Note: the PDK is modified. The flow below ran on ASAP7 with modified .lib files, in which the cells' delays, pin capacitances and power were randomly rescaled. The results are therefore not those of the original ASAP7. The other PDK files (.lef, .gds, wire RC) are unchanged.

`config.mk`:
```
export PLATFORM = asap7
export DESIGN_NAME = tt_um_logic_sequencer
export DESIGN_NICKNAME = d
export VERILOG_FILES = /design/src/rtl/tt_um_logic_sequencer.sv
export SDC_FILE = /design/constraint.sdc
export NUM_CORES = 1
export LEC_CHECK = 0
export ABC_CLOCK_PERIOD_IN_PS = 540
export BUFFER_PORTS_ARGS = -buffer_cell BUFx2_ASAP7_75t_R
export CAP_MARGIN = 20
export CORE_MARGIN = 1
export CORE_UTILIZATION = 35
export CORNER = WC
export CTS_CLUSTER_DIAMETER = 30
export DETAILED_ROUTE_END_ITERATION = 8
export GPL_ROUTABILITY_DRIVEN = 0
export PLACE_DENSITY_LB_ADDON = 0.1
export SLEW_MARGIN = 20
export SYNTH_ARGS = -nofsm -noshare
export SYNTH_HDL_FRONTEND = slang
export SYNTH_SLANG_ARGS = --single-unit
export WC_NLDM_LIB_FILES = /design/modified/asap7sc7p5t_AO_RVT_SS_nldm_211120.lib /design/modified/asap7sc7p5t_INVBUF_RVT_SS_nldm_220122.lib /design/modified/asap7sc7p5t_OA_RVT_SS_nldm_211120.lib /design/modified/asap7sc7p5t_SIMPLE_RVT_SS_nldm_211120.lib /design/modified/asap7sc7p5t_SEQ_RVT_SS_nldm_220123.lib
```
`constraint.sdc`:
```
# times in ps, capacitances in fF
create_clock -name clk -period 540 [get_ports clk]
set_input_delay 54 -clock clk [delete_from_list [all_inputs] [get_ports clk]]
set_output_delay 54 -clock clk [all_outputs]
set_load 10 [all_outputs]
```
`src/rtl/tt_um_logic_sequencer.sv`:
```
// rtl/tt_um_logic_sequencer.sv - two-operand logic sequencer with a shared multi-cycle logic unit
// Strobes on uio_in[3:0] are synchronized and edge-detected; the FSM captures A, then B/op, then computes.
module tt_um_logic_sequencer #(
  parameter int EXEC_CYCLES = 2
) (
  input  logic       clk,
  input  logic       rst_n,
  input  logic       ena,
  input  logic [7:0] ui_in,
  input  logic [7:0] uio_in,
  output logic [7:0] uo_out,
  output logic [7:0] uio_out,
  output logic [7:0] uio_oe
);

  typedef enum logic [1:0] {
    IDLE  = 2'd0,
    GOT_A = 2'd1,
    EXEC  = 2'd2,
    DONE  = 2'd3
  } state_t;

  localparam logic [3:0] CNT_INIT = 4'(EXEC_CYCLES - 1);

  state_t     state;
  logic [3:0] sync1, sync2, hist;
  logic [3:0] ev;
  logic       wr_ev, clr_ev;
  logic [7:0] a, b;
  logic [1:0] op;
  logic [3:0] cnt;
  logic       busy, done, err, ready;
  logic       unused_ok;

  // The synchronizer and history keep running while disabled, so a strobe
  // seen during ena=0 is consumed rather than replayed when ena returns.
  always_ff @(posedge clk or negedge rst_n) begin
    if (!rst_n) begin
      sync1 <= '0;
      sync2 <= '0;
      hist  <= '0;
    end else begin
      sync1 <= uio_in[3:0];
      sync2 <= sync1;
      hist  <= sync2;
    end
  end

  assign ev        = sync2 & ~hist & {4{ena}};
  assign wr_ev     = ev[0];
  assign clr_ev    = ev[3];
  assign unused_ok = &{1'b0, uio_in[7:4], ev[2:1]};

  function automatic logic [7:0] logic_unit(input logic [7:0] x, input logic [7:0] y,
                                            input logic [1:0] sel);
    case (sel)
      2'b00:   return x & y;
      2'b01:   return x | y;
      2'b10:   return x ^ y;
      default: return ~(x & y);
    endcase
  endfunction

  always_ff @(posedge clk or negedge rst_n) begin
    if (!rst_n) begin
      state  <= IDLE;
      a      <= '0;
      b      <= '0;
      op     <= '0;
      cnt    <= '0;
      uo_out <= '0;
      busy   <= 1'b0;
      done   <= 1'b0;
      err    <= 1'b0;
      ready  <= 1'b1;
    end else if (ena) begin
      if (clr_ev) begin
        state  <= IDLE;
        a      <= '0;
        b      <= '0;
        op     <= '0;
        cnt    <= '0;
        uo_out <= '0;
        busy   <= 1'b0;
        done   <= 1'b0;
        err    <= 1'b0;
        ready  <= 1'b1;
      end else begin
        case (state)
          IDLE: begin
            if (wr_ev) begin
              a     <= ui_in;
              err   <= 1'b0;
              state <= GOT_A;
            end
          end
          GOT_A: begin
            if (wr_ev) begin
              b     <= ui_in;
              op    <= uio_in[2:1];
              cnt   <= CNT_INIT;
              busy  <= 1'b1;
              ready <= 1'b0;
              state <= EXEC;
            end
          end
          EXEC: begin
            // A write while busy is dropped but remembered as an error.
            if (wr_ev) err <= 1'b1;
            if (cnt == 4'd0) begin
              uo_out <= logic_unit(a, b, op);
              done   <= 1'b1;
              busy   <= 1'b0;
              ready  <= 1'b1;
              state  <= DONE;
            end else begin
              cnt <= cnt - 4'd1;
            end
          end
          DONE: begin
            if (wr_ev) begin
              a     <= ui_in;
              done  <= 1'b0;
              err   <= 1'b0;
              state <= GOT_A;
            end
          end
          default: state <= IDLE;
        endcase
      end
    end
  end

  assign uio_out = {ready, err, done, busy, 4'b0000};
  assign uio_oe  = 8'hF0;

endmodule

```
`asap7_excerpts/config.mk`:
```
# Some lines of asap7/config.mk
# A value set with ?= is a default, which the design's own settings replace.
export DONT_USE_CELLS          = *x1p*_ASAP7* *xp*_ASAP7*
export DONT_USE_CELLS          += SDF* ICG*
export IO_PLACER_H             ?= M4
export IO_PLACER_V             ?= M5
export MIN_ROUTING_LAYER       ?= M2
export MIN_CLK_ROUTING_LAYER   ?= M4
export MAX_ROUTING_LAYER       ?= M7
```
`asap7_excerpts/tech.lef`:
```
# Some lines of asap7/lef/asap7_tech_1x_201209.lef
LAYER M2
  TYPE ROUTING ;
  DIRECTION HORIZONTAL ;
  WIDTH 0.018 ;
  PITCH 0.045 0.036 ;
END M2
LAYER M3
  TYPE ROUTING ;
  DIRECTION VERTICAL ;
  PITCH 0.036 ;
  WIDTH 0.018 ;
END M3
LAYER M4
  TYPE ROUTING ;
  DIRECTION HORIZONTAL ;
  PITCH 0.048 ;
  WIDTH 0.024 ;
END M4
LAYER M5
  TYPE ROUTING ;
  DIRECTION VERTICAL ;
  PITCH 0.048 ;
  WIDTH 0.024 ;
END M5
LAYER M6
  TYPE ROUTING ;
  DIRECTION HORIZONTAL ;
  PITCH 0.064 ;
  WIDTH 0.032 ;
END M6
LAYER M7
  TYPE ROUTING ;
  DIRECTION VERTICAL ;
  PITCH 0.064 ;
  WIDTH 0.032 ;
  TYPE ROUTING ;
  DIRECTION VERTICAL ;
END M7
# Some lines of asap7/lef/asap7sc7p5t_28_R_1x_220121a.lef
SITE asap7sc7p5t
  CLASS CORE ;
  SIZE 0.054 BY 0.270 ;
END asap7sc7p5t
```
`asap7_excerpts/setRC.tcl`:
```
# Some lines of asap7/setRC.tcl
# kohm/um and fF/um, for estimates until the routed wires are extracted.
set_layer_rc -layer M2 -resistance 4.62311E-02 -capacitance 1.84542E-01
set_layer_rc -layer M3 -resistance 3.63251E-02 -capacitance 1.53955E-01
set_layer_rc -layer M4 -resistance 2.03083E-02 -capacitance 1.89434E-01
set_layer_rc -layer M5 -resistance 1.93005E-02 -capacitance 1.71593E-01
set_layer_rc -layer M6 -resistance 1.18619E-02 -capacitance 1.76146E-01
set_layer_rc -layer M7 -resistance 1.25311E-02 -capacitance 1.47030E-01
set_wire_rc -signal -resistance 3.23151E-02 -capacitance 1.73323E-01
set_wire_rc -clock -resistance 5.13971E-02 -capacitance 1.44549E-01
```
`asap7_excerpts/modified/cells.lib`:
```
/* Modified .lib (not the original ASAP7 values) */
/* Excerpt of the modified library that the flow read. It holds, for a selection of cell families,
   the type with the most instances after synthesis of the first run. It also covers part of the
   worst setup path after layout of the first run. Delay tables are given for some arcs of that
   path, cut to the rows and columns near its slews and loads. Further tables are examples, with
   their first few index points only. All files have the units and conditions of the first.
   Everything else is left out. */
/* /design/modified/asap7sc7p5t_AO_RVT_SS_nldm_211120.lib (modified) */
library (asap7sc7p5t_AO_RVT_SS_nldm_211120) {
  delay_model : table_lookup;
  capacitive_load_unit (1,ff);
  leakage_power_unit : "1pW";
  time_unit : "1ps";
  voltage_unit : "1V";
  nom_voltage : 0.63;
  lu_table_template (delay_template_7x7_x1) {
    variable_1 : input_net_transition;
    variable_2 : total_output_net_capacitance;
  }
  power_lut_template (power_template_7x7_x1) {
    variable_1 : input_transition_time;
    variable_2 : total_output_net_capacitance;
  }
  cell (AO21x1_ASAP7_75t_R) {
    area : 0.08748;
    leakage_power () {
      value : 1005.21;
    }
    pin (Y) {
      direction : output;
      function : "(A1 * A2) + (B)";
      max_capacitance : 46.08;
      timing () {
        related_pin : "A2";
        timing_sense : positive_unate;
        timing_type : combinational;
        cell_rise (delay_template_7x7_x1) {
          index_1 ("20, 40");
          index_2 ("0.72, 1.44");
          values ( \
            "46.1747, 54.4029", \
            "54.9849, 63.2893" \
          );
        }
      }
      internal_power () {
        related_pin : "B";
        when : "(!A1 * !A2)";
        rise_power (power_template_7x7_x1) {
          index_1 ("5, 10");
          index_2 ("0.72, 1.44");
          values ( \
            "0.149447, 0.15435", \
            "0.145118, 0.15021" \
          );
        }
      }
    }
    pin (A1) {
      direction : input;
      capacitance : 0.391025;
    }
    pin (A2) {
      direction : input;
      capacitance : 0.401472;
    }
    pin (B) {
      direction : input;
      capacitance : 0.402147;
    }
  }
}
/* /design/modified/asap7sc7p5t_INVBUF_RVT_SS_nldm_220122.lib (modified) */
library (asap7sc7p5t_INVBUF_RVT_SS_nldm_211120) {
  lu_table_template (delay_template_7x7_x1) {
    variable_1 : input_net_transition;
    variable_2 : total_output_net_capacitance;
  }
  power_lut_template (power_template_7x7_x1) {
    variable_1 : input_transition_time;
    variable_2 : total_output_net_capacitance;
  }
  cell (BUFx2_ASAP7_75t_R) {
    area : 0.0729;
    leakage_power () {
      value : 942.95;
    }
    pin (Y) {
      direction : output;
      function : "A";
      max_capacitance : 92.16;
      internal_power () {
        related_pin : "A";
        rise_power (power_template_7x7_x1) {
          index_1 ("5, 10");
          index_2 ("1.44, 2.88");
          values ( \
            "0.136934, 0.143171", \
            "0.135041, 0.141069" \
          );
        }
      }
    }
    pin (A) {
      direction : input;
      capacitance : 0.36468;
    }
  }
  cell (BUFx6f_ASAP7_75t_R) {
    area : 0.1458;
    pin (Y) {
      direction : output;
      function : "A";
      max_capacitance : 184.32;
      timing () {
        related_pin : "A";
        timing_sense : positive_unate;
        timing_type : combinational;
        cell_rise (delay_template_7x7_x1) {
          index_1 ("20, 40, 80, 160");
          index_2 ("2.88, 5.76, 11.52");
          values ( \
            "39.9182, 45.6651, 55.8605", \
            "49.9993, 55.7097, 66.0519", \
            "64.2037, 70.2117, 80.7008", \
            "84.2293, 90.7266, 101.534" \
          );
        }
      }
    }
    pin (A) {
      direction : input;
      capacitance : 0.805853;
    }
  }
  cell (INVx1_ASAP7_75t_R) {
    area : 0.04374;
    leakage_power () {
      value : 403.08;
    }
    pin (Y) {
      direction : output;
      function : "!A";
      max_capacitance : 46.08;
      timing () {
        related_pin : "A";
        timing_sense : negative_unate;
        timing_type : combinational;
        cell_rise (delay_template_7x7_x1) {
          index_1 ("5, 10, 20");
          index_2 ("0.72, 1.44");
          values ( \
            "13.3143, 19.5952", \
            "15.6854, 22.0096", \
            "20.3814, 26.8386" \
          );
        }
      }
    }
    pin (A) {
      direction : input;
      capacitance : 0.434075;
    }
  }
}
/* /design/modified/asap7sc7p5t_OA_RVT_SS_nldm_211120.lib (modified) */
library (asap7sc7p5t_OA_RVT_SS_nldm_211120) {
  lu_table_template (delay_template_7x7_x1) {
    variable_1 : input_net_transition;
    variable_2 : total_output_net_capacitance;
  }
  cell (OA211x2_ASAP7_75t_R) {
    area : 0.11664;
    leakage_power () {
      value : 1032.57;
    }
    pin (Y) {
      direction : output;
      function : "(A1 * B * C) + (A2 * B * C)";
      max_capacitance : 92.16;
      timing () {
        related_pin : "A1";
        timing_sense : positive_unate;
        timing_type : combinational;
        cell_rise (delay_template_7x7_x1) {
          index_1 ("5, 10, 20");
          index_2 ("1.44, 2.88, 5.76");
          values ( \
            "46.1574, 54.1172, 67.4415", \
            "47.8501, 55.7905, 69.1308", \
            "51.4629, 59.4264, 72.7435" \
          );
        }
      }
    }
    pin (A1) {
      direction : input;
      capacitance : 0.438942;
    }
    pin (A2) {
      direction : input;
      capacitance : 0.466961;
    }
    pin (B) {
      direction : input;
      capacitance : 0.353994;
    }
    pin (C) {
      direction : input;
      capacitance : 0.363901;
    }
  }
}
/* /design/modified/asap7sc7p5t_SIMPLE_RVT_SS_nldm_211120.lib (modified) */
library (asap7sc7p5t_SIMPLE_RVT_SS_nldm_211120) {
  lu_table_template (delay_template_7x7_x1) {
    variable_1 : input_net_transition;
    variable_2 : total_output_net_capacitance;
  }
  cell (AND3x1_ASAP7_75t_R) {
    area : 0.08748;
    leakage_power () {
      value : 829.29;
    }
    pin (Y) {
      direction : output;
      function : "(A * B * C)";
      max_capacitance : 46.08;
      timing () {
        related_pin : "C";
        timing_sense : positive_unate;
        timing_type : combinational;
        cell_rise (delay_template_7x7_x1) {
          index_1 ("20, 40, 80");
          index_2 ("0.72, 1.44");
          values ( \
            "40.0805, 46.3615", \
            "44.1202, 50.4256", \
            "50.6551, 57.1371" \
          );
        }
      }
    }
    pin (A) {
      direction : input;
      capacitance : 0.488315;
    }
    pin (B) {
      direction : input;
      capacitance : 0.454908;
    }
    pin (C) {
      direction : input;
      capacitance : 0.454205;
    }
  }
  cell (MAJx2_ASAP7_75t_R) {
    area : 0.13122;
    leakage_power () {
      value : 941.727;
    }
    pin (Y) {
      direction : output;
      function : "(A * B) + (A * C) + (B * C)";
      max_capacitance : 92.16;
      timing () {
        related_pin : "A";
        timing_sense : positive_unate;
        timing_type : combinational;
        cell_rise (delay_template_7x7_x1) {
          index_1 ("5, 10");
          index_2 ("1.44, 2.88, 5.76");
          values ( \
            "30.4416, 36.0955, 45.8865", \
            "31.906, 37.5442, 47.347" \
          );
        }
      }
    }
    pin (A) {
      direction : input;
      capacitance : 0.428028;
    }
    pin (B) {
      direction : input;
      capacitance : 0.805597;
    }
    pin (C) {
      direction : input;
      capacitance : 0.679618;
    }
  }
  cell (NAND2x1_ASAP7_75t_R) {
    area : 0.08748;
    leakage_power () {
      value : 438.557;
    }
    pin (Y) {
      direction : output;
      function : "(!A) + (!B)";
      max_capacitance : 46.08;
      timing () {
        related_pin : "A";
        timing_sense : negative_unate;
        timing_type : combinational;
        cell_rise (delay_template_7x7_x1) {
          index_1 ("5, 10");
          index_2 ("0.72, 1.44");
          values ( \
            "16.002, 21.076", \
            "17.7597, 22.8772" \
          );
        }
      }
    }
    pin (A) {
      direction : input;
      capacitance : 0.924899;
    }
    pin (B) {
      direction : input;
      capacitance : 0.924444;
    }
  }
  cell (NOR2x1_ASAP7_75t_R) {
    area : 0.08748;
    leakage_power () {
      value : 757.417;
    }
    pin (Y) {
      direction : output;
      function : "(!A * !B)";
      max_capacitance : 46.08;
      timing () {
        related_pin : "A";
        timing_sense : negative_unate;
        timing_type : combinational;
        cell_rise (delay_template_7x7_x1) {
          index_1 ("5, 10");
          index_2 ("0.72, 1.44, 2.88");
          values ( \
            "19.2437, 25.6608, 38.355", \
            "21.496, 27.9607, 40.7071" \
          );
        }
      }
    }
    pin (A) {
      direction : input;
      capacitance : 0.714556;
    }
    pin (B) {
      direction : input;
      capacitance : 0.726297;
    }
  }
  cell (OR3x1_ASAP7_75t_R) {
    area : 0.08748;
    leakage_power () {
      value : 456.661;
    }
    pin (Y) {
      direction : output;
      function : "(A) + (B) + (C)";
      max_capacitance : 46.08;
      timing () {
        related_pin : "A";
        timing_sense : positive_unate;
        timing_type : combinational;
        cell_rise (delay_template_7x7_x1) {
          index_1 ("5, 10");
          index_2 ("0.72, 1.44, 2.88");
          values ( \
            "20.4058, 25.5754, 35.4813", \
            "22.2558, 27.4507, 37.4033" \
          );
        }
      }
    }
    pin (A) {
      direction : input;
      capacitance : 0.389917;
    }
    pin (B) {
      direction : input;
      capacitance : 0.362741;
    }
    pin (C) {
      direction : input;
      capacitance : 0.363111;
    }
  }
  cell (TIEHIx1_ASAP7_75t_R) {
    area : 0.04374;
    leakage_power () {
      value : 0.417552;
    }
    pin (H) {
      direction : output;
      function : "1";
    }
  }
  cell (XNOR2x2_ASAP7_75t_R) {
    area : 0.16038;
    leakage_power () {
      value : 2066.37;
    }
    pin (Y) {
      direction : output;
      function : "(A * B) + (!A * !B)";
      max_capacitance : 92.16;
      timing () {
        related_pin : "A";
        timing_sense : positive_unate;
        timing_type : combinational;
        when : "B";
        cell_rise (delay_template_7x7_x1) {
          index_1 ("5, 10");
          index_2 ("1.44, 2.88, 5.76");
          values ( \
            "38.0266, 45.0444, 57.1699", \
            "39.6047, 46.625, 58.7517" \
          );
        }
      }
    }
    pin (A) {
      direction : input;
      capacitance : 0.658599;
    }
    pin (B) {
      direction : input;
      capacitance : 0.626917;
    }
  }
}
/* /design/modified/asap7sc7p5t_SEQ_RVT_SS_nldm_220123.lib (modified) */
library (asap7sc7p5t_SEQ_RVT_SS_nldm_220123) {
  lu_table_template (delay_template_7x7) {
    variable_1 : input_net_transition;
    variable_2 : total_output_net_capacitance;
  }
  power_lut_template (passive_power_template_7x1) {
    variable_1 : input_transition_time;
  }
  cell (DFFASRHQNx1_ASAP7_75t_R) {
    area : 0.37908;
    leakage_power () {
      value : 2082.28;
    }
    pin (QN) {
      direction : output;
      function : "IQN";
      max_capacitance : 46.08;
      timing () {
        related_pin : "CLK";
        timing_sense : non_unate;
        timing_type : rising_edge;
        cell_rise (delay_template_7x7) {
          index_1 ("40, 80");
          index_2 ("1.44, 2.88, 5.76");
          values ( \
            "158.477, 180.715, 217.546", \
            "176.461, 198.703, 235.534" \
          );
        }
      }
    }
    pin (CLK) {
      direction : input;
      capacitance : 0.290768;
      internal_power () {
        when : "(!D * !RESETN * !SETN * !QN)";
        rise_power (passive_power_template_7x1) {
          index_1 ("5, 10");
          values ( \
            "0.329015, 0.326579" \
          );
        }
      }
    }
    pin (D) {
      direction : input;
      capacitance : 0.353633;
    }
    pin (RESETN) {
      direction : input;
      capacitance : 0.471697;
    }
    pin (SETN) {
      direction : input;
      capacitance : 0.687695;
    }
    ff (IQN,IQNN) {
      clear : "!SETN";
      clocked_on : "CLK";
      next_state : "!D";
      preset : "!RESETN";
    }
  }
}
```
# results with the modified .lib
### After elaboration in Yosys (flattened, before gate mapping)

Cells that the tools add are included.

* register bits after elaboration: 48
* input bits: 19
* output and inout port bits: 24
* logic and storage cells: 85

* $add $sub $neg: 1
* equal/unequal tests: 11
* muxes and demuxes: 33
* bitwise gates (word level): 7
* reduce and logical (&&, ||, !) cells: 20

Operators with widths (count)
* $mux W8: 8
* $pmux W8 S3: 1
* $reduce_and A4 Y1: 5
* $ne A3 B3 Y1 const B: 5
* $mux W2: 7
* $mux W4: 3
* $reduce_bool A2 Y1: 5
* $reduce_and A3 Y1: 3
* $reduce_bool A3 Y1: 3
* $and A4 B4 Y4: 2
* $and A8 B8 Y8: 1
* $mux W1: 8
* $not A8 Y8: 1
* $or A8 B8 Y8: 1
* $pmux W1 S2: 4
* $pmux W4 S2: 1
* $xor A8 B8 Y8: 1
* $eq A2 B2 Y1 const B: 3
* $pmux W2 S3: 1
* $eq A2 B1 Y1 const B: 2
* $logic_not A2 Y1: 2
* $logic_not A4 Y1: 1
* $not A4 Y4: 1
* $sub A4 B1 Y4 const B: 1
* 2 further kinds: 2

### Logic depth before layout (Yosys ltp)

Gate-level depths: netlist of the first run.

* word-level depth: 6
* depth in mapped cells: 8
* gate-level depth less buffers: 5

### Worst setup path after synthesis of the first run

OpenSTA, ideal clock, no wires.

* path kind: reg2reg
* start: reg cnt[1]
* end: reg uo_out[5]
* library setup time: 56.4 ps
* arrival: 498.1 ps
* data required time: 483.6 ps
* setup slack: -14.5 ps
* cell stages (with the launch flop): 8
* period minus slack after synthesis: 554.5 ps
* cell sequence: DFFASRHQNx1 -> AND4x1 -> AO32x1 -> AND2x4 -> BUFx12f -> NOR2x1 -> AO21x1 -> BUFx3

* cells in the longest elaborated chain, start to end: 3

RTL lines
* start, declared: line 31 `logic [3:0] cnt;`
* start signal, assigned: line 117 `cnt <= cnt - 4'd1;`
* $logic_not A4 Y1: line 110 `if (cnt == 4'd0) begin`
* $reduce_bool A2 Y1 (no line)
* $reduce_and A3 Y1 (no line)
* end signal, assigned: line 111 `uo_out <= logic_unit(a, b, op);`
* end, declared: line 11 `output logic [7:0] uo_out,`

No other way between the ends.
A chain may end at the register's enable or synchronous reset.

### Final worst setup path of the first run

* start: reg state[1]
* end: reg b[1]

* cells in the longest elaborated chain, start to end: 3

RTL lines
* start, declared: line 25 `state_t state;`
* start signal, assigned: line 66 `state <= IDLE;`
* start signal, assigned: line 78 `state <= IDLE;`
* start signal, assigned: line 94 `state <= GOT_A;`
* $eq A2 B1 Y1: line 89 `case (state)`
* $reduce_bool A2 Y1 (no line)
* $reduce_and A3 Y1 (no line)
* end signal, assigned: line 99 `b <= ui_in;`
* end, declared: line 29 `logic [7:0] a, b;`

No other way between the ends.

### Cells and area after synthesis of the first run, for the excerpt's cell types

Cells by type
* INVx1: count 49, total area 2.143 µm²
* DFFASRHQNx1: count 42, total area 15.921 µm²
* BUFx2: count 40, total area 2.916 µm²
* AO21x1: count 35, total area 3.062 µm²
* AND3x1: count 31, total area 2.712 µm²
* NAND2x1: count 12, total area 1.050 µm²
* OR3x1: count 11, total area 0.962 µm²
* MAJx2: count 8, total area 1.050 µm²
* NOR2x1: count 8, total area 0.700 µm²
* OA211x2: count 5, total area 0.583 µm²
* BUFx6f: count 2, total area 0.292 µm²
* XNOR2x2: count 1, total area 0.160 µm²
* TIEHIx1: count 1, total area 0.044 µm²
* other types (21): count 62, total area 6.546 µm²
* all cells: count 307, total area 38.141 µm²

### Cell delays on the worst setup path of the routed design of the first run

With extracted wires. A load is pins plus wire; the timer also models wire resistance, so a delay can differ from the table's value at that load.

* path kind: reg2reg
* clock arrival at the launching flip-flop: 115.4 ps

Arc by arc
* DFFASRHQNx1: timing arc CLK to QN, edges rise to rise, wire delay to the input 0.0 ps, input slew 69.0 ps, output load 3.25 fF, arc delay 198.4 ps, output arrival 313.8 ps
* BUFx6f: timing arc A to Y, edges rise to rise, wire delay to the input 0.2 ps, input slew 112.2 ps, output load 1.07 fF, arc delay 68.4 ps, output arrival 382.4 ps
* AND3x1: timing arc A to Y, edges rise to rise, wire delay to the input 0.1 ps, input slew 21.2 ps, output load 1.76 fF, arc delay 48.0 ps, output arrival 430.5 ps
* AO21x1: timing arc A2 to Y, edges rise to rise, wire delay to the input 0.1 ps, input slew 38.3 ps, output load 0.89 fF, arc delay 56.2 ps, output arrival 486.7 ps
* BUFx6f: timing arc A to Y, edges rise to rise, wire delay to the input 0.1 ps, input slew 32.1 ps, output load 6.91 fF, arc delay 53.0 ps, output arrival 539.8 ps
* AND3x1: timing arc C to Y, edges rise to rise, wire delay to the input 1.9 ps, input slew 36.7 ps, output load 0.51 fF, arc delay 41.6 ps, output arrival 583.3 ps
* AO21x1: timing arc B to Y, edges rise to rise, wire delay to the input 0.0 ps, input slew 18.4 ps, output load 0.61 fF, arc delay 37.5 ps, output arrival 620.7 ps

* arrival: 620.8 ps
* data required time: 618.2 ps
* setup slack: -2.6 ps

# results with the modified .lib
==> flow_summary.toml, run 1 <==
[critical_path]
cp.required_ps = 618
critical_path.slowest_cell = "DFFASRHQNx1_ASAP7_75t_R"
arrival_ps = 621
reg2regPathDepth = 6
cp-start-kind = "register"
crit-reg2reg-capture = "b[1]$_DFFE_PN0P_"
worstSetupEndpointType = "register"
crit_start = "state[1]$_DFFE_PN0P_"
ff2ff_setup_slack_ps = -3
worst-path-max-fanout = 10
crit_type = "register to register"
critical_path.reg2reg.startpoint = "state[1]$_DFFE_PN0P_"
cp_cell_sequence = "BUFx6f > AND3x1 > AO21x1 > BUFx6f > AND3x1 > AO21x1"
timing.critical_path.slowest_cell_delay_ps = 198

[clocking]
htree_levels = 2
cts_root_buffer = "BUFx2_ASAP7_75t_R"
cts_buffers = 5
clockBufferDepth = 2
clock_sink_count = 42
clock_latency_reported_for_the_late_side_of_the_worst_skew_pair_ps = 118
clk_pin_slew_worst_paths_ps = 78
clock_tree_from_tritoncts = "built"

[logic_synthesis]
syn_area_um2 = 38.1
synth_seq_area_share_pct = 41.7
synthesis.area_per_instance_um2 = 0.124
synth-seq-cells = 42
synth.yosys.warnings = 1
synthDistinctLibCells = 34
syn-instance-count = 307

[die]
starting_density_of_the_core_pct = 35.9
fp-row-count = 38
top_level_ports = 43
fp.dieH_um = 12.4
die_w_um = 12.4
floorplan.die_area_um2 = 155
core-area_um2 = 106

[pwr]
total_power_uw = 446
power.ir.vdd_worst_uv = 2450
cellPowerDensity_mw_per_mm2 = 9890
leakage_uw = 0.226

[global_route]
globalRouteTotalUtil_pct = 5.88
grt_max_degree = 26
first_pass_grt_wire_length_um = 1160
globalRouteOverflowTotal = 0
grt_pass1_vias = 2475

[routing]
totalWireLength_um = 689
wl_per_cell_um = 1.53
detailroute.via_count = 2576
drt-vias-per-instance = 5.71
initialDrtViolationCount = 83
drt_drc_violations_left = 0
detailedRoute.firstPassIterationCount = 2
postRouteAntennaNets = 0

[sta]
clock-skew-final_ps = 9.92
slew_headroom_pct = 61.4
timing_hold_violations_final = 0
timing.setup.tns_ps = -3.33
tightest_slew_ps = 124
final.period_utilization_pct = 100
timing.final.setup_violations = 2
max_freq_ghz = 1.84
slew_violations = 0
timing.final.ws_setup_ps = -2.65
post_layout_min_period_ps = 543
rsz_0062_raised_after_global_routing = "yes"

[placed_design]
placement.setup.worst_slack_ps = -4.16
post-dp-hpwl_um = 486
io_buffers = 26

[finish]
final_layout_size_suffix_gt1_share_pct = 29.1
finalCoreUtilization_pct = 42.4
syn_to_final_growth_pct = 18.1
final_common_cell = "BUFx2_ASAP7_75t_R"
nNetsFinal = 393
layout.cells.most_common_list = "50 x BUFx2_ASAP7_75t_R, 49 x INVx1_ASAP7_75t_R, 46 x TIEHIx1_ASAP7_75t_R"
antenna-diode-count = 0

[status]
run_status = "finished, violations left"
failed_checks = "negative setup slack"

[run]
max_capacitance_violation_total = 0

[worst_hold_path]
worstHoldPathType = "primary input to asynchronous set/reset pin"
-- state kept, by name, indices dropped and copies added, names as in the netlist, 4 cells and up --
| name | count |
|---|---|
| a | 8 |
| b | 8 |
| uo_out | 8 |
| cnt | 4 |
-- layout make-up --
| class | instances | area (um2) |
|---|---|---|
| Tap cell | 76 | 2.22 |
| Tie cell | 54 | 2.36 |
| Sequential cell | 42 | 15.9 |
| Clock buffer | 5 | 0.365 |
| Multi-Input combinational cell | 149 | 14.6 |
| Fill cell | 572 | 61.3 |
| Inverter | 52 | 2.38 |
| Timing Repair Buffer | 70 | 7.04 |
| Clock inverter | 3 | 0.190 |
-- per-layer routing --
metal  vias to the layer above  GRT usage, %  part of all wire, %  wire length (um)
M1                        1040             -                    -                 -
M2                        1403          14.5                   44               302
M3                         111          10.5                   45               308
M4                          22          2.11                  8.0                55
M5                           0          1.93                  3.2                22
M6                           0             0                    0                 0
M7                           -             0                    0                 0
-- worst max-delay path, delay by kind of cell (launching register included) --
kind | cells | cell delay (ps)
DFF | 1 | 198
and+or+nand+nor | 2 | 90
AOI/OAI and AO/OA | 2 | 94
buffers and inverters | 2 | 121
-- cells in the mapped netlist --
master | count | share of area, %
AO32x1_ASAP7_75t_R | 2 | 0.61
BUFx2_ASAP7_75t_R | 40 | 7.6
BUFx6f_ASAP7_75t_R | 2 | 0.76
BUFx5_ASAP7_75t_R | 1 | 0.31
OAI21x1_ASAP7_75t_R | 5 | 1.5
AND4x1_ASAP7_75t_R | 10 | 2.7
OR3x1_ASAP7_75t_R | 11 | 2.5
BUFx12f_ASAP7_75t_R | 1 | 0.69
TIELOx1_ASAP7_75t_R | 1 | 0.11
AND4x2_ASAP7_75t_R | 1 | 0.31
OAI22x1_ASAP7_75t_R | 2 | 0.76
DFFASRHQNx1_ASAP7_75t_R | 42 | 42
OA21x2_ASAP7_75t_R | 3 | 0.80
AO21x1_ASAP7_75t_R | 35 | 8.0
TIEHIx1_ASAP7_75t_R | 1 | 0.11
AND2x4_ASAP7_75t_R | 1 | 0.38
INVx2_ASAP7_75t_R | 1 | 0.15
OR5x1_ASAP7_75t_R | 2 | 0.61
OR4x1_ASAP7_75t_R | 1 | 0.27
OA211x2_ASAP7_75t_R | 5 | 1.5
INVx4_ASAP7_75t_R | 2 | 0.46
AOI21x1_ASAP7_75t_R | 1 | 0.31
NOR2x1_ASAP7_75t_R | 8 | 1.8
NAND2x1_ASAP7_75t_R | 12 | 2.8
AND2x2_ASAP7_75t_R | 4 | 0.92
AND3x1_ASAP7_75t_R | 31 | 7.1
INVx1_ASAP7_75t_R | 49 | 5.6
BUFx3_ASAP7_75t_R | 17 | 3.9
XNOR2x2_ASAP7_75t_R | 1 | 0.42
AO22x1_ASAP7_75t_R | 2 | 0.69
AND5x1_ASAP7_75t_R | 1 | 0.31
AO22x2_ASAP7_75t_R | 2 | 0.76
MAJx2_ASAP7_75t_R | 8 | 2.8
BUFx4f_ASAP7_75t_R | 2 | 0.61
-- kinds of logic (layout without fill, tap and decap cells) --
kind of cell               count (synthesis)  count (layout)  synth area share, %
xor gates and xnor gates                   1               1                0.420
AOI/OAI and AO/OA                         57              58                 15.0
buffers and inverters                    115             130                 20.1
adders and majority gates                  8               8                 2.75
DFF                                       42              42                 41.7
and+or+nand+nor                           82              82                 19.7
other                                      2              54                0.229
-- worst max-delay path by stage --
| stage | end | slack (ps) | cells past startpoint |
|---|---|---|---|
| finish | b[1]$_DFFE_PN0P_ | -3 | 6 |
| global route | b[1]$_DFFE_PN0P_ | -29 | 6 |
| CTS | b[1]$_DFFE_PN0P_ | -3 | 6 |
| detailed placement | b[1]$_DFFE_PN0P_ | -4 | 6 |
| global placement | b[1]$_DFFE_PN0P_ | -1 | 6 |
| floorplan | uo_out[5]$_DFFE_PN0P_ | -8 | 7 |
-- through the flow --
step | std cells | instance area [um2] | hold slack [ps]
floorplan | 359 | 40.5 | -16.7
global placement | 418 | 42.2 | 61.8
detailed placement | 418 | 42.2 | 61.7
CTS | 448 | 44.5 | 6.00
global route | 451 | 45.1 | 0.648
finish | 451 | 45.1 | 9.91
-- timing repair --
item                                    4_1_cts  5_1_grt
setup buffers                                 2        3
endpoints found under the setup margin       18       30
pin swaps                                     6        5
hold endpoints to repair                     62        0
gates resized for setup                       0        2
gates cloned                                  1        0
hold buffers                                 19        0
-- power by group --
group	internal, uW	total (uW)	switching, uW
combinational	136	238	101
sequential	160	180	19.8
clock	9.22	27.7	18.5
(Power assumes the default switching activity.)
==> inputs of run 2 (changes only) <==
- ABC_AREA: not set -> 1
# results with the modified .lib
==> run 2 against run 1 <==
The flow still finishes with violations (negative setup slack). Via count grew 6.4%. Worst setup slack better by 2.0 ps. Design area up 21%. Synthesized area rose by 14%. Maximum frequency increased by 0.37%. Power increased by 21%. Core utilization grew 3.4 points. Clock skew down 2.9 ps. Critical path depth is the same. Sequential share of layout area decreased by 6.2 points. Highest routed layer unchanged.
==> flow_summary.toml, run 2 <==
[status]
run_status = "finished, violations left"
failed_checks = "negative setup slack"

[clocking]
clockBufferDepth = 2
clk_pin_slew_worst_paths_ps = 50
cts_buffers = 5
clock_latency_reported_for_the_late_side_of_the_worst_skew_pair_ps = 126
clock_tree_from_tritoncts = "built"
clock_sink_count = 42
htree_levels = 2
cts_root_buffer = "BUFx4_ASAP7_75t_R"

[logic_synthesis]
post_synth_and_or_nand_nor_area_fraction_pct = 30.7
synth.largest_area_cell = "DFFASRHQNx1_ASAP7_75t_R"
synth.top_cells.by_count = "63 x NAND2x1_ASAP7_75t_R, 43 x OAI21x1_ASAP7_75t_R, 42 x DFFASRHQNx1_ASAP7_75t_R, 40 x INVx1_ASAP7_75t_R, 33 x BUFx2_ASAP7_75t_R"
synth_xor_xnor_area_share_pct = 1.48
synth_seq_area_share_pct = 36.6
synthDistinctLibCells = 30
synthAdderAreaFrac_pct = 0
syn_area_um2 = 43.5
synthesis.area_per_instance_um2 = 0.131
yosysMostFrequentCell = "NAND2x1_ASAP7_75t_R"
synthDominantCellAreaShare_pct = 36.6
synth_compound_gate_area_share_pct = 16.9
syn-instance-count = 333
ys_async_sr_fraction_pct = 100
synth.yosys.warnings = 1
synth-seq-cells = 42
combinational_family_with_the_most_area_after_synthesis = "simple AND/OR/NAND/NOR gates"
synth.area.top_cells = "DFFASRHQNx1_ASAP7_75t_R 37%, NAND2x1_ASAP7_75t_R 13%, OAI21x1_ASAP7_75t_R 12%, NAND3x1_ASAP7_75t_R 7.7%, BUFx2_ASAP7_75t_R 5.5%"
dominantRegCellSynth = "DFFASRHQNx1_ASAP7_75t_R"

[sta]
timing_hold_violations_final = 0
slew_headroom_pct = 49.5
hold_ws_ps = 12.9
max_freq_ghz = 1.85
rsz_0062_raised_after_global_routing = "yes"
post_layout_min_period_ps = 541
final.period_utilization_pct = 100
tightest_slew_ps = 162
timing.final.ws_setup_ps = -0.650
slew_violations = 0
timing.final.setup_violations = 1
clock-skew-final_ps = 6.98

[finish]
n_fill_cell = 671
finalCoreUtilization_pct = 45.7
final_layout_size_suffix_gt1_share_pct = 29.8
top_regs = "a x8, b x8, uo_out x8"
antenna-diode-count = 0
design_area_um2 = 54.6
syn_to_final_growth_pct = 25.6
nNetsFinal = 454
layout.cells.most_common_list = "63 x NAND2x1_ASAP7_75t_R, 46 x TIEHIx1_ASAP7_75t_R, 45 x BUFx2_ASAP7_75t_R"
final_common_cell = "NAND2x1_ASAP7_75t_R"
instances_no_fill = 516

[routing]
wl_per_cell_um = 1.41
initialDrtViolationCount = 35
detailroute.via_count = 2742
drt-vias-per-instance = 5.31
detailedRoute.firstPassIterationCount = 2
drt_drc_violations_left = 0
totalWireLength_um = 727
postRouteAntennaNets = 0

[critical_path]
critical_path.slowest_cell = "DFFASRHQNx1_ASAP7_75t_R"
cp.required_ps = 627
worst-path-max-fanout = 8
cp-start-kind = "register"
timing.critical_path.slowest_cell_delay_ps = 185
critical_path.most_common_cell = "BUFx6f_ASAP7_75t_R"
worstSetupEndpointType = "register"
arrival_ps = 627
crit_type = "register to register"
cp_cell_sequence = "BUFx6f > XOR2x2 > OAI21x1 > BUFx6f > NOR2x2 > AO21x1"

[die]
top_level_ports = 43
fp.dieH_um = 13.1
floorplan.die_area_um2 = 173
fp-row-count = 40
die_w_um = 13.1
starting_density_of_the_core_pct = 36.4
core-area_um2 = 120

[placed_design]
io_buffers = 26
post-dp-hpwl_um = 557
dp.cells = 483
placement.setup.worst_slack_ps = 0.267
placed_cell_area_um2 = 51.4

[global_route]
grt_max_degree = 43
first_pass_grt_wire_length_um = 1230
grt_pass1_vias = 2615
globalRouteTotalUtil_pct = 5.52
globalRouteOverflowTotal = 0

[pwr]
power.ir.vdd_worst_uv = 4090
p_sw_uw = 205
leakage_uw = 0.276
power.combinational.fraction_pct = 58.4
clkPwrFrac_pct = 6.4
switching_part_of_the_total_power_pct = 38.0
cellPowerDensity_mw_per_mm2 = 9870
power_report.internal_total_uw = 334
seq_power_share_pct = 35.2

[run]
max_capacitance_violation_total = 0

[worst_hold_path]
worstHoldPathType = "primary input to asynchronous set/reset pin"
[run 2: power by group through the flow]
stage | logic [uW] | registers (uW) | clock network (uW)
after floorplan | 269 | 181 | 0
after global placement | 305 | 193 | 0
after detailed placement | 306 | 193 | 0
after CTS | 309 | 190 | 35.8
after global routing | 331 | 193 | 38.3
final | 315 | 190 | 34.6
[run 2: layout make-up]
| cell class | count | area, um2 | area share, % |
|---|---|---|---|
| multi-input combinational | 198 | 21.7 | 39.7 |
| sequential | 42 | 15.9 | 29.1 |
| timing repair buffer | 86 | 9.26 | 16.9 |
| inverter | 48 | 2.36 | 4.32 |
| tie | 54 | 2.36 | 4.32 |
| tap | 80 | 2.33 | 4.27 |
| clock buffer | 5 | 0.510 | 0.934 |
| clock inverter | 3 | 0.190 | 0.347 |
[run 2: cell families (layout without fill, tap and decap cells)]
kind of cell,count (synthesis),after routing
buffers and inverters,92,142
XOR/XNOR,4,4
flip-flops,42,42
AO/OA/AOI/OAI,65,66
other,2,54
AND/OR/NAND/NOR,128,128
[run 2: final timing paths]
| kind | start | endpoint | slack (ps) | cells after the start |
|---|---|---|---|---|
| worst max-delay path | state[0]$_DFFE_PN0P_ | a[0]$_DFFE_PN0P_ | -0.6 | 6 |
| worst min-delay path | rst_n | sync1[0]$_DFF_PN0_ | 13 | 4 |
| worst max register to register | state[0]$_DFFE_PN0P_ | a[0]$_DFFE_PN0P_ | -0.6 | 6 |
| worst min register to register | sync1[3]$_DFF_PN0_ | sync2[3]$_DFF_PN0_ | 111 | 1 |
| max in group asynchronous | rst_n | ready$_DFFE_PN1P_ | 424 | 4 |
| min in group clk | uio_in[2] | op[1]$_DFFE_PN0P_ | 18 | 5 |
[run 2: per-layer routing]
metal | GRT usage [%] | routed length [um] | part of all wire, % | vias to the layer above
M7 | 0 | 0 | 0 | -
M6 | 0 | 0 | 0 | 0
M5 | 1.68 | 20 | 2.8 | 0
M4 | 1.63 | 35 | 4.8 | 20
M3 | 10.5 | 344 | 47 | 83
M2 | 13.2 | 327 | 45 | 1485
M1 | - | - | - | 1154
[run 2: through the flow]
| stage | TNS, ps | total power (uW) |
|---|---|---|
| after floorplan | -390 | 450 |
| after global placement | 0 | 498 |
| after detailed placement | 0 | 500 |
| after CTS | -2.59 | 535 |
| after global routing | -104 | 562 |
| final | -0.650 | 539 |
[run 2: worst max-delay path: cells and delay by family, from the launching register on]
family | cells | cell delay [ps]
AND/OR/NAND/NOR | 1 | 22
XOR/XNOR | 1 | 68
buffers and inverters | 2 | 145
AO/OA/AOI/OAI | 2 | 79
flip-flops | 1 | 185
[run 2: repair_timing]
action | CTS | global route
endpoints found under the setup margin | 9 | 19
pin swaps | 2 | 3
setup buffers | 3 | 2
endpoints found under the hold margin | 62 | 0
cloned | 1 | 1
hold buffers | 18 | 0
resized for setup | 0 | 8
==> inputs of run 3 (changes only) <==
- ABC_CLOCK_PERIOD_IN_PS: 540 -> 470
- REMOVE_ABC_BUFFERS: not set -> 1
- clock period: 540 -> 470 ps (I/O delays scaled with it)
# results with the modified .lib
==> run 3 against run 2 <==
The run still ends with negative setup slack unresolved. Design area grew 2.6%. Highest routed layer unchanged. First-iteration DRC count grew 51%. Via count shrank 1.1%. Core utilization grew 1.2 points. Largest cell class unchanged. Sequential share of layout area shrank 0.74 points. Largest power group unchanged. Wire length grew 0.14%.
==> flow_summary.toml, run 3 (same netlist as run 2, synthesis figures left out) <==
[die]
fp.dieH_um = 13.1
die_w_um = 13.1
core-area_um2 = 120
top_level_ports = 43
fp-row-count = 40
starting_density_of_the_core_pct = 36.4
floorplan.die_area_um2 = 173

[clocking]
clockBufferDepth = 2
clock_sink_count = 42
clock_tree_from_tritoncts = "built"
post-cts-setup-buffer-count = 0
cts_buffers = 5
htree_levels = 2
clk_pin_slew_worst_paths_ps = 51
clock_latency_reported_for_the_late_side_of_the_worst_skew_pair_ps = 125
cts_root_buffer = "BUFx4_ASAP7_75t_R"

[sta]
timing.final.setup_violations = 35
slew_violations = 0
rsz_0062_raised_after_global_routing = "yes"
timing.final.ws_setup_ps = -68.6
post_layout_min_period_ps = 539
final.period_utilization_pct = 115
hold_ws_ps = 6.17
tightest_slew_ps = 160
timing_hold_violations_final = 0
slew_headroom_pct = 50.0
clock-skew-final_ps = 7.43
max_freq_ghz = 1.86

[finish]
layout.cells.most_common_list = "62 x NAND2x1_ASAP7_75t_R, 47 x BUFx6f_ASAP7_75t_R, 46 x TIEHIx1_ASAP7_75t_R"
finalCoreUtilization_pct = 46.9
design_area_um2 = 56.1
top_regs = "a x8, b x8, uo_out x8"
nNetsFinal = 455
syn_to_final_growth_pct = 28.9
instances_no_fill = 517
n_fill_cell = 676
antenna-diode-count = 0
final_layout_size_suffix_gt1_share_pct = 30.2
final_common_cell = "NAND2x1_ASAP7_75t_R"

[critical_path]
crit_type = "register to register"
cp.required_ps = 557
arrival_ps = 626
cp-start-kind = "register"
worst-path-max-fanout = 10
worstSetupEndpointType = "register"

[placed_design]
placed_cell_area_um2 = 52.3
post-dp-hpwl_um = 581
io_buffers = 26
dp.cells = 489

[routing]
initialDrtViolationCount = 53
totalWireLength_um = 728
drt_drc_violations_left = 0
detailedRoute.firstPassIterationCount = 3
drt-vias-per-instance = 5.24
wl_per_cell_um = 1.41
postRouteAntennaNets = 0
detailroute.via_count = 2711

[status]
failed_checks = "negative setup slack"
run_status = "finished, violations left"

[pwr]
power.ir.vdd_worst_uv = 4570
clkPwrFrac_pct = 7.5
switching_part_of_the_total_power_pct = 36.8
power_report.internal_total_uw = 410
seq_power_share_pct = 33.3
power.combinational.fraction_pct = 59.2
p_sw_uw = 239
cellPowerDensity_mw_per_mm2 = 11600
total_power_uw = 649
leakage_uw = 0.297

[run]
max_capacitance_violation_total = 0

[global_route]
grt_util_m2_pct = 13.6
first_pass_grt_wire_length_um = 1260
grt_max_degree = 22
grt_use_m4_pct = 1.42
globalRouteOverflowTotal = 0
grt.m3_usage_pct = 10.8
globalRouteTotalUtil_pct = 5.64
grt.busiest_layer = "M2"
grt_pass1_vias = 2661

[worst_hold_path]
worstHoldPathType = "primary input to register"
-- run 3: changes by cell type in the layout (fill, tap and decap cells not counted), sizes merged --
cell	before	now
INV	51	49
BUF	91	94
-- run 3: stage by stage --
stage,setup slack (ps),TNS [ps]
floorplan,-177,-3798
global placement,-60.9,-1574
detailed placement,-64.4,-1772
CTS,-69.9,-1726
global route,-89.0,-2382
finish,-68.6,-1671
-- run 3: cell type report --
type / instances / area (um2) / area share [%]
multi-input combinational: 198 / 21.9 / 39.1
sequential: 42 / 15.9 / 28.4
timing repair buffer: 87 / 10.2 / 18.2
inverter: 48 / 2.41 / 4.29
tie: 54 / 2.36 / 4.21
tap: 80 / 2.33 / 4.16
clock buffer: 7 / 0.846 / 1.51
clock inverter: 1 / 0.0729 / 0.130
-- run 3: power groups by stage --
| stage | Sequential, uW | Combinational (uW) | Clock [uW] |
|---|---|---|---|
| final | 216 | 384 | 48.4 |
| after floorplan | 232 | 272 | 0 |
| after global routing | 219 | 405 | 52.4 |
| after CTS | 216 | 376 | 50.4 |
| after global placement | 220 | 362 | 0 |
| after detailed placement | 220 | 364 | 0 |
-- run 3: metal layers --
metal,wire length [um],vias to the layer above
M7,0,-
M6,0,0
M5,20,0
M4,31,15
M3,352,78
M2,324,1462
M1,-,1156
-- run 3: worst paths after layout --
| check | start | to | slack [ps] | depth (start not counted) |
|---|---|---|---|---|
| max in group asynchronous | rst_n | sync1[3]$_DFF_PN0_ | 377 | 4 |
| setup / recovery | hist[3]$_DFF_PN0_ | b[1]$_DFFE_PN0P_ | -69 | 7 |
| hold reg to reg | sync1[3]$_DFF_PN0_ | sync2[3]$_DFF_PN0_ | 111 | 1 |
| hold / removal | uio_in[1] | op[0]$_DFFE_PN0P_ | 6 | 5 |
| min in group asynchronous | rst_n | done$_DFFE_PN0P_ | 7 | 4 |
| setup reg to reg | hist[3]$_DFF_PN0_ | b[1]$_DFFE_PN0P_ | -69 | 7 |
-- run 3: timing repair --
action                                  in CTS  in global routing
resized for setup                           19                 27
gates cloned                                 1                  0
endpoints found under the setup margin      47                 47
endpoints found under the hold margin       41                  0
hold buffers                                19                  0
pin swaps                                    1                  6
-- run 3: worst max-delay path: stages (launching register included) --
cell                     delay [ps]
DFFASRHQNx1_ASAP7_75t_R         185
NAND2x1_ASAP7_75t_R              60
OAI21x1_ASAP7_75t_R              44
INVx3_ASAP7_75t_R                46
NOR2x2_ASAP7_75t_R               40
BUFx6f_ASAP7_75t_R               63
NAND2x1_ASAP7_75t_R              23
OA21x2_ASAP7_75t_R               39
